This run uses the ASAP7 PDK with modified .lib files. The gates' delay, capacitance and power values were changed, so the results differ from those of the original ASAP7. The other PDK files (.lef, .gds, wire RC) are unchanged.

==> src/rtl/pixel_scanner.sv <==
// Raster coordinate generator: walks (x,y) over a PIXEL_W x PIXEL_H frame,
// one pixel per unstalled cycle, with line/frame pulses and a frame counter.
module pixel_scanner #(
  parameter int PIXEL_W = 800,
  parameter int PIXEL_H = 600
) (
  input  logic        clk,
  input  logic        rst,
  input  logic        start,
  input  logic        continuous,
  input  logic        stall,
  output logic [9:0]  pixel_x,
  output logic [9:0]  pixel_y,
  output logic        pixel_valid,
  output logic        line_done,
  output logic        frame_done,
  output logic        busy,
  output logic [15:0] frame_count
);

  typedef enum logic {
    IDLE = 1'b0,
    SCAN = 1'b1
  } state_e;

  localparam logic [9:0] XMax = 10'(PIXEL_W - 1);
  localparam logic [9:0] YMax = 10'(PIXEL_H - 1);

  state_e      state_q;
  logic [9:0]  x_q;
  logic [9:0]  y_q;
  logic        valid_q;
  logic        line_q;
  logic        frame_q;
  logic        busy_q;
  logic [15:0] fcnt_q;

  logic last_x;
  logic last_y;

  assign last_x = (x_q == XMax);
  assign last_y = (y_q == YMax);

  // In SCAN valid is always high, so a consumption is simply !stall.
  always_ff @(posedge clk) begin
    if (rst) begin
      state_q <= IDLE;
      x_q     <= '0;
      y_q     <= '0;
      valid_q <= 1'b0;
      line_q  <= 1'b0;
      frame_q <= 1'b0;
      busy_q  <= 1'b0;
      fcnt_q  <= '0;
    end else begin
      line_q  <= 1'b0;
      frame_q <= 1'b0;
      unique case (state_q)
        IDLE: begin
          if (start) begin
            state_q <= SCAN;
            x_q     <= '0;
            y_q     <= '0;
            valid_q <= 1'b1;
            busy_q  <= 1'b1;
          end
        end
        SCAN: begin
          if (!stall) begin
            if (!last_x) begin
              x_q <= x_q + 10'd1;
            end else begin
              x_q    <= '0;
              line_q <= 1'b1;
              if (!last_y) begin
                y_q <= y_q + 10'd1;
              end else begin
                y_q     <= '0;
                frame_q <= 1'b1;
                fcnt_q  <= fcnt_q + 16'd1;
                if (!continuous) begin
                  state_q <= IDLE;
                  valid_q <= 1'b0;
                  busy_q  <= 1'b0;
                end
              end
            end
          end
        end
      endcase
    end
  end

  assign pixel_x     = x_q;
  assign pixel_y     = y_q;
  assign pixel_valid = valid_q;
  assign line_done   = line_q;
  assign frame_done  = frame_q;
  assign busy        = busy_q;
  assign frame_count = fcnt_q;

endmodule

==> config.mk <==
export PLATFORM = asap7
export DESIGN_NAME = pixel_scanner
export DESIGN_NICKNAME = d
export VERILOG_FILES = /design/src/rtl/pixel_scanner.sv
export SDC_FILE = /design/constraint.sdc
export NUM_CORES = 1
export LEC_CHECK = 0
export ABC_AREA = 1
export BUFFER_PORTS_ARGS = -buffer_cell BUFx4_ASAP7_75t_R
export CAP_MARGIN = 20
export CORE_MARGIN = 2
export CORE_UTILIZATION = 55
export CORNER = TC
export CTS_BUF_LIST = BUFx2_ASAP7_75t_R
export CTS_CLUSTER_DIAMETER = 25
export DETAILED_ROUTE_END_ITERATION = 6
export GPL_ROUTABILITY_DRIVEN = 0
export PLACE_DENSITY = 0.8
export SLEW_MARGIN = 20
export SYNTH_ARGS = -nofsm -noshare
export SYNTH_HDL_FRONTEND = slang
export SYNTH_SLANG_ARGS = --single-unit
export TC_NLDM_LIB_FILES = /design/modified/asap7sc7p5t_AO_RVT_TT_nldm_211120.lib /design/modified/asap7sc7p5t_INVBUF_RVT_TT_nldm_220122.lib /design/modified/asap7sc7p5t_OA_RVT_TT_nldm_211120.lib /design/modified/asap7sc7p5t_SIMPLE_RVT_TT_nldm_211120.lib /design/modified/asap7sc7p5t_SEQ_RVT_TT_nldm_220123.lib
export TNS_END_PERCENT = 1
==> constraint.sdc <==
# times in ps, capacitances in fF
create_clock -name clk -period 470 [get_ports clk]
set_input_delay 94 -clock clk [delete_from_list [all_inputs] [get_ports clk]]
set_output_delay 94 -clock clk [all_outputs]
set_load 5 [all_outputs]
==> asap7_excerpts/config.mk <==
# Excerpt of asap7/config.mk
# A value set with ?= is a default, which the design's own settings replace.
export DONT_USE_CELLS          = *x1p*_ASAP7* *xp*_ASAP7*
export DONT_USE_CELLS          += SDF* ICG*
export IO_PLACER_H             ?= M4
export IO_PLACER_V             ?= M5
export PLACE_DENSITY ?= 0.60
export MIN_ROUTING_LAYER       ?= M2
export MIN_CLK_ROUTING_LAYER   ?= M4
export MAX_ROUTING_LAYER       ?= M7
==> asap7_excerpts/tech.lef <==
# Excerpt of asap7/lef/asap7_tech_1x_201209.lef
LAYER M1
  TYPE ROUTING ;
  DIRECTION VERTICAL ;
  PITCH 0.036 ;
  WIDTH 0.018 ;
END M1
LAYER M2
  TYPE ROUTING ;
  DIRECTION HORIZONTAL ;
  WIDTH 0.018 ;
  PITCH 0.045 0.036 ;
END M2
LAYER M3
  TYPE ROUTING ;
  DIRECTION VERTICAL ;
  PITCH 0.036 ;
  WIDTH 0.018 ;
END M3
LAYER M4
  TYPE ROUTING ;
  DIRECTION HORIZONTAL ;
  PITCH 0.048 ;
  WIDTH 0.024 ;
END M4
LAYER M5
  TYPE ROUTING ;
  DIRECTION VERTICAL ;
  PITCH 0.048 ;
  WIDTH 0.024 ;
END M5
LAYER M6
  TYPE ROUTING ;
  DIRECTION HORIZONTAL ;
  PITCH 0.064 ;
  WIDTH 0.032 ;
END M6
LAYER M7
  TYPE ROUTING ;
  DIRECTION VERTICAL ;
  PITCH 0.064 ;
  WIDTH 0.032 ;
  TYPE ROUTING ;
  DIRECTION VERTICAL ;
END M7
# Excerpt of asap7/lef/asap7sc7p5t_28_R_1x_220121a.lef
SITE asap7sc7p5t
  CLASS CORE ;
  SIZE 0.054 BY 0.270 ;
END asap7sc7p5t
==> asap7_excerpts/setRC.tcl <==
# Excerpt of asap7/setRC.tcl
# kohm/um and fF/um, for estimates until the routed wires are extracted.
set_layer_rc -layer M2 -resistance 4.62311E-02 -capacitance 1.84542E-01
set_layer_rc -layer M3 -resistance 3.63251E-02 -capacitance 1.53955E-01
set_layer_rc -layer M4 -resistance 2.03083E-02 -capacitance 1.89434E-01
set_layer_rc -layer M5 -resistance 1.93005E-02 -capacitance 1.71593E-01
set_layer_rc -layer M6 -resistance 1.18619E-02 -capacitance 1.76146E-01
set_layer_rc -layer M7 -resistance 1.25311E-02 -capacitance 1.47030E-01
set_wire_rc -signal -resistance 3.23151E-02 -capacitance 1.73323E-01
set_wire_rc -clock -resistance 5.13971E-02 -capacitance 1.44549E-01
==> asap7_excerpts/modified/cells.lib <==
/* modified .lib (not the original values) */
/* Excerpt of the modified library that the flow read. It holds, for a selection of cell families,
   the type with the most total area after synthesis. Some cells of the worst setup path after
   layout are included. Some of that path's arcs have their delay table, with only the index points
   near the path's slews and loads. Further tables are examples, with their first few index points
   only. All files have the units and conditions of the first. Other cells, attributes and tables
   are omitted. */
/* /design/modified/asap7sc7p5t_AO_RVT_TT_nldm_211120.lib (modified) */
library (asap7sc7p5t_AO_RVT_TT_nldm_211120) {
  delay_model : table_lookup;
  capacitive_load_unit (1,ff);
  leakage_power_unit : "1pW";
  time_unit : "1ps";
  voltage_unit : "1V";
  input_threshold_pct_fall : 50;
  input_threshold_pct_rise : 50;
  nom_voltage : 0.7;
  output_threshold_pct_fall : 50;
  output_threshold_pct_rise : 50;
  slew_lower_threshold_pct_fall : 10;
  slew_lower_threshold_pct_rise : 10;
  slew_upper_threshold_pct_fall : 90;
  slew_upper_threshold_pct_rise : 90;
  lu_table_template (delay_template_7x7_x1) {
    variable_1 : input_net_transition;
    variable_2 : total_output_net_capacitance;
  }
  power_lut_template (power_template_7x7_x1) {
    variable_1 : input_transition_time;
    variable_2 : total_output_net_capacitance;
  }
  cell (AOI21x1_ASAP7_75t_R) {
    area : 0.11664;
    leakage_power () {
      value : 54.5924;
    }
    pin (Y) {
      direction : output;
      function : "(!A1 * !B) + (!A2 * !B)";
      timing () {
        related_pin : "A2";
        timing_sense : negative_unate;
        timing_type : combinational;
        cell_rise (delay_template_7x7_x1) {
          index_1 ("10, 20");
          index_2 ("0.36, 0.72");
          values ( \
            "6.123, 6.97482", \
            "7.48146, 8.46978" \
          );
        }
      }
      internal_power () {
        related_pin : "B";
        when : "(!A1 * !A2)";
        rise_power (power_template_7x7_x1) {
          index_1 ("5, 10");
          index_2 ("0.36, 0.72");
          values ( \
            "0.306925, 0.311701", \
            "0.299974, 0.305913" \
          );
        }
      }
    }
    pin (A1) {
      direction : input;
      capacitance : 1.20152;
    }
    pin (A2) {
      direction : input;
      capacitance : 1.04035;
    }
    pin (B) {
      direction : input;
      capacitance : 1.22512;
    }
  }
}
/* /design/modified/asap7sc7p5t_INVBUF_RVT_TT_nldm_220122.lib (modified) */
library (asap7sc7p5t_INVBUF_RVT_TT_nldm_211120) {
  lu_table_template (delay_template_7x7_x1) {
    variable_1 : input_net_transition;
    variable_2 : total_output_net_capacitance;
  }
  cell (BUFx2_ASAP7_75t_R) {
    area : 0.0729;
    leakage_power () {
      value : 99.591;
    }
    pin (Y) {
      direction : output;
      function : "A";
      timing () {
        related_pin : "A";
        timing_sense : positive_unate;
        timing_type : combinational;
        cell_rise (delay_template_7x7_x1) {
          index_1 ("5, 10");
          index_2 ("1.44, 2.88, 5.76");
          values ( \
            "9.76929, 11.682, 15.1287", \
            "10.7948, 12.6673, 16.1771" \
          );
        }
      }
    }
    pin (A) {
      direction : input;
      capacitance : 0.646478;
    }
  }
  cell (INVx1_ASAP7_75t_R) {
    area : 0.04374;
    leakage_power () {
      value : 24.5562;
    }
    pin (Y) {
      direction : output;
      function : "!A";
    }
    pin (A) {
      direction : input;
      capacitance : 0.787309;
    }
  }
  cell (INVx4_ASAP7_75t_R) {
    area : 0.08748;
    pin (Y) {
      direction : output;
      function : "!A";
      timing () {
        related_pin : "A";
        timing_sense : negative_unate;
        timing_type : combinational;
        cell_rise (delay_template_7x7_x1) {
          index_1 ("40, 80");
          index_2 ("5.76, 11.52");
          values ( \
            "17.5797, 24.3849", \
            "23.7665, 33.265" \
          );
        }
      }
    }
    pin (A) {
      direction : input;
      capacitance : 2.96729;
    }
  }
}
/* /design/modified/asap7sc7p5t_OA_RVT_TT_nldm_211120.lib (modified) */
library (asap7sc7p5t_OA_RVT_TT_nldm_211120) {
  lu_table_template (delay_template_7x7_x1) {
    variable_1 : input_net_transition;
    variable_2 : total_output_net_capacitance;
  }
  cell (OAI21x1_ASAP7_75t_R) {
    area : 0.11664;
    leakage_power () {
      value : 63.0383;
    }
    pin (Y) {
      direction : output;
      function : "(!A1 * !A2) + (!B)";
      timing () {
        related_pin : "A1";
        timing_sense : negative_unate;
        timing_type : combinational;
        cell_rise (delay_template_7x7_x1) {
          index_1 ("5, 10, 20");
          index_2 ("0.72, 1.44, 2.88");
          values ( \
            "9.09181, 11.5996, 16.5767", \
            "10.4268, 12.9598, 17.9683", \
            "13.1958, 15.8602, 20.8862" \
          );
        }
      }
    }
    pin (A1) {
      direction : input;
      capacitance : 1.32376;
    }
    pin (A2) {
      direction : input;
      capacitance : 1.13347;
    }
    pin (B) {
      direction : input;
      capacitance : 1.48832;
    }
  }
}
/* /design/modified/asap7sc7p5t_SIMPLE_RVT_TT_nldm_211120.lib (modified) */
library (asap7sc7p5t_SIMPLE_RVT_TT_nldm_211120) {
  lu_table_template (delay_template_7x7_x1) {
    variable_1 : input_net_transition;
    variable_2 : total_output_net_capacitance;
  }
  power_lut_template (power_template_7x7_x1) {
    variable_1 : input_transition_time;
    variable_2 : total_output_net_capacitance;
  }
  cell (AND3x1_ASAP7_75t_R) {
    area : 0.08748;
    leakage_power () {
      value : 54.4104;
    }
    pin (Y) {
      direction : output;
      function : "(A * B * C)";
      timing () {
        related_pin : "A";
        timing_sense : positive_unate;
        timing_type : combinational;
        cell_rise (delay_template_7x7_x1) {
          index_1 ("20, 40");
          index_2 ("2.88, 5.76");
          values ( \
            "29.356, 38.9275", \
            "33.4598, 43.0483" \
          );
        }
      }
    }
    pin (A) {
      direction : input;
      capacitance : 0.589755;
    }
    pin (B) {
      direction : input;
      capacitance : 0.553015;
    }
    pin (C) {
      direction : input;
      capacitance : 0.55229;
    }
  }
  cell (NAND2x1_ASAP7_75t_R) {
    area : 0.08748;
    leakage_power () {
      value : 48.3548;
    }
    pin (Y) {
      direction : output;
      function : "(!A) + (!B)";
      internal_power () {
        related_pin : "B";
        rise_power (power_template_7x7_x1) {
          index_1 ("5, 10, 20");
          index_2 ("0.72, 1.44");
          values ( \
            "0.141543, 0.147174", \
            "0.135975, 0.140386", \
            "0.130466, 0.133823" \
          );
        }
      }
    }
    pin (A) {
      direction : input;
      capacitance : 1.26743;
    }
    pin (B) {
      direction : input;
      capacitance : 1.26762;
    }
  }
  cell (NAND3x2_ASAP7_75t_R) {
    area : 0.2916;
    pin (Y) {
      direction : output;
      function : "(!A) + (!B) + (!C)";
      timing () {
        related_pin : "A";
        timing_sense : negative_unate;
        timing_type : combinational;
        cell_fall (delay_template_7x7_x1) {
          index_1 ("20, 40");
          index_2 ("11.52, 23.04, 46.08");
          values ( \
            "21.3391, 34.447, 60.5525", \
            "26.4134, 39.516, 65.4627" \
          );
        }
      }
    }
    pin (A) {
      direction : input;
      capacitance : 3.38412;
    }
    pin (B) {
      direction : input;
      capacitance : 3.30799;
    }
    pin (C) {
      direction : input;
      capacitance : 3.05238;
    }
  }
  cell (NOR2x1_ASAP7_75t_R) {
    area : 0.08748;
    leakage_power () {
      value : 37.7489;
    }
    pin (Y) {
      direction : output;
      function : "(!A * !B)";
      timing () {
        related_pin : "A";
        timing_sense : negative_unate;
        timing_type : combinational;
        cell_rise (delay_template_7x7_x1) {
          index_1 ("5, 10, 20");
          index_2 ("0.72, 1.44");
          values ( \
            "7.02708, 9.15136", \
            "8.16553, 10.3066", \
            "9.97305, 12.3555" \
          );
        }
      }
    }
    pin (A) {
      direction : input;
      capacitance : 1.34182;
    }
    pin (B) {
      direction : input;
      capacitance : 1.36302;
    }
  }
  cell (OR3x1_ASAP7_75t_R) {
    area : 0.08748;
    leakage_power () {
      value : 62.2355;
    }
    pin (Y) {
      direction : output;
      function : "(A) + (B) + (C)";
    }
    pin (A) {
      direction : input;
      capacitance : 0.597424;
    }
    pin (B) {
      direction : input;
      capacitance : 0.558593;
    }
    pin (C) {
      direction : input;
      capacitance : 0.558881;
    }
  }
  cell (OR4x1_ASAP7_75t_R) {
    area : 0.10206;
    pin (Y) {
      direction : output;
      function : "(A) + (B) + (C) + (D)";
      timing () {
        related_pin : "B";
        timing_sense : positive_unate;
        timing_type : combinational;
        cell_fall (delay_template_7x7_x1) {
          index_1 ("10, 20, 40");
          index_2 ("2.88, 5.76");
          values ( \
            "32.6807, 40.5167", \
            "34.221, 42.0632", \
            "37.5349, 45.3683" \
          );
        }
      }
    }
    pin (A) {
      direction : input;
      capacitance : 0.602137;
    }
    pin (B) {
      direction : input;
      capacitance : 0.557374;
    }
    pin (C) {
      direction : input;
      capacitance : 0.553255;
    }
    pin (D) {
      direction : input;
      capacitance : 0.572904;
    }
  }
  cell (XOR2x2_ASAP7_75t_R) {
    area : 0.16038;
    leakage_power () {
      value : 98.1109;
    }
    pin (Y) {
      direction : output;
      function : "(A * !B) + (!A * B)";
      timing () {
        related_pin : "A";
        timing_sense : positive_unate;
        timing_type : combinational;
        when : "!B";
        cell_rise (delay_template_7x7_x1) {
          index_1 ("5, 10, 20");
          index_2 ("1.44, 2.88, 5.76");
          values ( \
            "13.6624, 15.9795, 19.9506", \
            "14.3779, 16.6934, 20.6644", \
            "15.7045, 18.0092, 21.9664" \
          );
        }
      }
    }
    pin (A) {
      direction : input;
      capacitance : 0.893212;
    }
    pin (B) {
      direction : input;
      capacitance : 0.94287;
    }
  }
}
/* /design/modified/asap7sc7p5t_SEQ_RVT_TT_nldm_220123.lib (modified) */
library (asap7sc7p5t_SEQ_RVT_TT_nldm_220123) {
  lu_table_template (delay_template_7x7) {
    variable_1 : input_net_transition;
    variable_2 : total_output_net_capacitance;
  }
  power_lut_template (passive_power_template_7x1) {
    variable_1 : input_transition_time;
  }
  cell (DFFHQNx1_ASAP7_75t_R) {
    area : 0.2916;
    leakage_power () {
      value : 135.545;
    }
    pin (QN) {
      direction : output;
      function : "IQN";
      timing () {
        related_pin : "CLK";
        timing_sense : non_unate;
        timing_type : rising_edge;
        cell_fall (delay_template_7x7) {
          index_1 ("10, 20, 40");
          index_2 ("1.44, 2.88, 5.76, 11.52");
          values ( \
            "38.2275, 44.2987, 53.3702, 68.4275", \
            "40.6168, 46.6866, 55.7604, 70.823", \
            "44.7263, 50.7949, 59.8702, 74.944" \
          );
        }
      }
    }
    pin (CLK) {
      direction : input;
      capacitance : 0.569683;
      internal_power () {
        when : "(!D * !QN)";
        fall_power (passive_power_template_7x1) {
          index_1 ("5, 10");
          values ( \
            "0.602529, 0.598925" \
          );
        }
      }
    }
    pin (D) {
      direction : input;
      capacitance : 0.670586;
    }
    ff (IQN,IQNN) {
      clocked_on : "CLK";
      next_state : "!D";
    }
  }
}
The following results are with the modified .lib, not the original.
-- Cells and area after synthesis, for the excerpt's cell types
- cells by type (library cell ; count ; area of all instances (um2)):
    DFFHQNx1 ; 40 ; 11.664
    AOI21x1 ; 24 ; 2.799
    NAND2x1 ; 32 ; 2.799
    INVx1 ; 42 ; 1.837
    NOR2x1 ; 21 ; 1.837
    XOR2x2 ; 11 ; 1.764
    OR3x1 ; 16 ; 1.400
    AND3x1 ; 14 ; 1.225
    OR4x1 ; 8 ; 0.816
    NAND3x2 ; 2 ; 0.583
    OAI21x1 ; 4 ; 0.467
    BUFx2 ; 5 ; 0.364
    INVx4 ; 1 ; 0.087
    other types (15) ; 56 ; 6.007
    all cells ; 276 ; 33.651

-- Cell delays on the worst setup path of the routed design
Extracted parasitics: loads include the wires, and delays are computed at the effective capacitance, not at the whole load.
- kind: flip-flop to flip-flop
- clock arrival at the launching flip-flop: 31.6 ps
- arc by arc (library cell ; pins ; edge in and out ; input wire delay (ps) ; input slew (ps) ; output load (fF) ; arc delay (ps)):
    DFFHQNx1 ; CLK->QN ; rise->fall ; 0.0 ; 24.1 ; 4.03 ; 51.0
    OR4x1 ; B->Y ; fall->fall ; 0.3 ; 32.1 ; 3.12 ; 36.7
    INVx2 ; A->Y ; fall->rise ; 0.3 ; 22.4 ; 5.60 ; 18.2
    AND3x1 ; A->Y ; rise->rise ; 0.7 ; 25.8 ; 3.45 ; 32.3
    NAND3x2 ; A->Y ; rise->fall ; 0.2 ; 29.9 ; 22.09 ; 33.5
    INVx4 ; A->Y ; fall->rise ; 5.4 ; 67.5 ; 9.92 ; 27.3
    NAND2x1 ; B->Y ; rise->fall ; 1.8 ; 36.6 ; 1.27 ; 12.4
    AOI21x1 ; A2->Y ; fall->rise ; 0.2 ; 14.4 ; 0.72 ; 7.6
- arrival time: 259.5 ps
- required time: 492.1 ps
- slack: 232.6 ps

The following results are with the modified .lib, not the original.
==> impl_metrics.ini <==
[sta]
worst_slack_ps = 233
rsz0062_at_grt = no
whs_ps = 39.9
skew_ps = 3.60
finalSetupViolCount = 0
fin_crit_sh_pct = 50.5
max_slew_margin_pct = 69.8
hold_viol = 0
setup_tns_ps = 0
tightest_slew_ps = 96.8
min_period_ps = 237
max_freq_mhz = 4210
slew_viol_final = 0

[hold_path]
min_from = frame_count[9]
hold_depth = 1
hold_path_end = frame_count[9]
hold_class = reg2reg

[detailed_routing]
wl_per_cell_um = 1.71
via_per_inst = 6.36
drc_errors = 0
routed_wl_um = 646
drt_iter0_markers = 76
postRouteAntennaNets = 0
drt_pass1_iterations = 4
vias = 2399

[clock_network]
cts_setup_buffers = 0
cts_buffers = 5
cts_max_level = 2
cts_buffer_depth = 2
numClockSinks = 40
clk_latency_ps = 32
cts_hold_buf = 0
cts_root_buf = BUFx2
cts_tree = built
ctsResizeCount = 0
clk_pin_slew_ps = 25

[critical_path]
critPathSlowestCell = DFFHQNx1
worstPathRequired_ps = 492
worstPathCellList = OR4x1 > INVx2 > AND3x1 > NAND3x2 > INVx4 > NAND2x1 > AOI21x1
cp-start-kind = flip-flop
r2r-end = frame_count[11]
reg2regPathDepth = 7
r2r_slack_ps = 233
worstSetupPathType = reg2reg
crit_fanout = 16
crit_start = pixel_x[1]
r2r-start = pixel_x[1]
cp-end-kind = flip-flop
worstPathArrival_ps = 260
cpPeakStageDelay_ps = 51

[floorplanning]
die_w_um = 11.8
ios = 45
die_h_um = 11.8
rows = 28
initial_core_util_pct = 57.6
die-area_um2 = 140
core_region_area_um2 = 58.4

[placement]
dpl.cell_count = 370
portBuffers = 44
dp_hpwl_um = 519
dp_slack_ps = 208

[global_route]
grt_pass1_vias = 2304
grt_use_total_pct = 5.87
grt-ovfl-total = 0
grt_pass1_wl_mm = 1.08
grt_max_degree = 23

[pwr]
ir_worst_vdd_v = 0.00132
power_leakage_nw = 22.0
power.density_mw_per_mm2 = 4350

[synthesis]
yosysTopAreaCell = DFFHQNx1
synth_top_cell_area_share_pct = 34.7
synth_nets = 281
synth-seq-area-share_pct = 34.7
postSynthCellCount = 276
synth_cell_type_count = 28
synth-seq-cells = 40
synthTopCellsByArea = DFFHQNx1 35%, AOI21x1 8.3%, NAND2x1 8.3%
yosysWarnings = 1
synthesis.area_um2 = 33.7
avgSynthCellArea_um2 = 0.122

[flow_run]
max_cap_violations = 0

[layout]
fin_nets = 326
final-instance-count-excl-fill = 377
synthToLayoutAreaGrowth_pct = 18.2
drive_gt1_share_pct = 28.7
final_cell_mix = 44 x BUFx4, 42 x INVx1, 40 x DFFHQNx1, 32 x NAND2x1, 24 x AOI21x1
diodes = 0
final_common_cell = BUFx4

[status]
status = finished clean
[worst max path at each step]
stage / end / slack [ps] / cells after the start
floorplan: frame_count[7] / 233 / 6
global placement: frame_count[7] / 212 / 7
detailed placement: frame_count[7] / 208 / 7
CTS: frame_count[11] / 235 / 7
global route: frame_count[11] / 225 / 7
finish: frame_count[11] / 233 / 7
[metrics by stage]
step                utilization, %  power, mW  instance area (µm²)
finish                        68.1      0.173                 39.8
global route                  68.1      0.177                 39.8
CTS                           68.1      0.173                 39.8
detailed placement            67.3      0.125                 39.3
global placement              67.3      0.125                 39.3
floorplan                        -      0.122                 33.7
[Yosys cell counts (all sizes together)]
library cell and count:
AO31 2, AND4 3, BUF 6, AO21 19, INV 50, AOI21 24, NOR2 23, OR2 2
AND2 6, OA21 2, NAND2 34, OR3 16, AO22 1, AOI221 4, XOR2 11, DFFHQN 40
NAND3 3, OAI21 4, OA211 1, AND3 17, OR4 8
[critical path, delay by kind of cell (launching register included)]
kind | cells | cell delay, ps
AOI/OAI and AO/OA | 1 | 8
buffers and inverters | 2 | 45
DFF | 1 | 51
and+or+nand+nor | 4 | 115
[area by class of cell]
cell class	count	area, µm²
Clock buffer	6	0.437
Clock inverter	1	0.0583
Fill cell	332	18.6
Inverter	50	2.33
Multi-Input combinational cell	180	19.1
Sequential cell	40	11.7
Tap cell	56	1.63
Timing Repair Buffer	44	4.49
[logic make-up after synthesis]
family | Yosys count | share of synthesized area [%]
buffers and inverters | 56 | 8.45
AO/OA/AOI/OAI | 57 | 19.8
AND/OR/NAND/NOR | 112 | 31.8
flip-flops | 40 | 34.7
XOR/XNOR | 11 | 5.24
[state kept, by name, summed over array words and instances (netlist names)]
register and count:
frame_count 16, line_done 1, state_q 1, frame_done 1, pixel_y 10, pixel_x 10, busy 1
[report_power, final]
group / switching, mW / leakage [nW] / internal (mW)
logic: 0.00931 / 16.5 / 0.00463
registers: 0.000961 / 5.17 / 0.106
clock network: 0.0376 / 0.323 / 0.0145
total: 0.0478 / 22.0 / 0.125
[per-layer routing]
metal,track usage (%),wire (µm),vias to the layer above
M1,-,-,985
M2,12.5,249,1264
M3,11.8,310,112
M5,1.60,26,0
M4,2.72,60,38
M7,0,0,-
M6,0,0,0
Note: power is estimated with default switching activity, not from simulation.
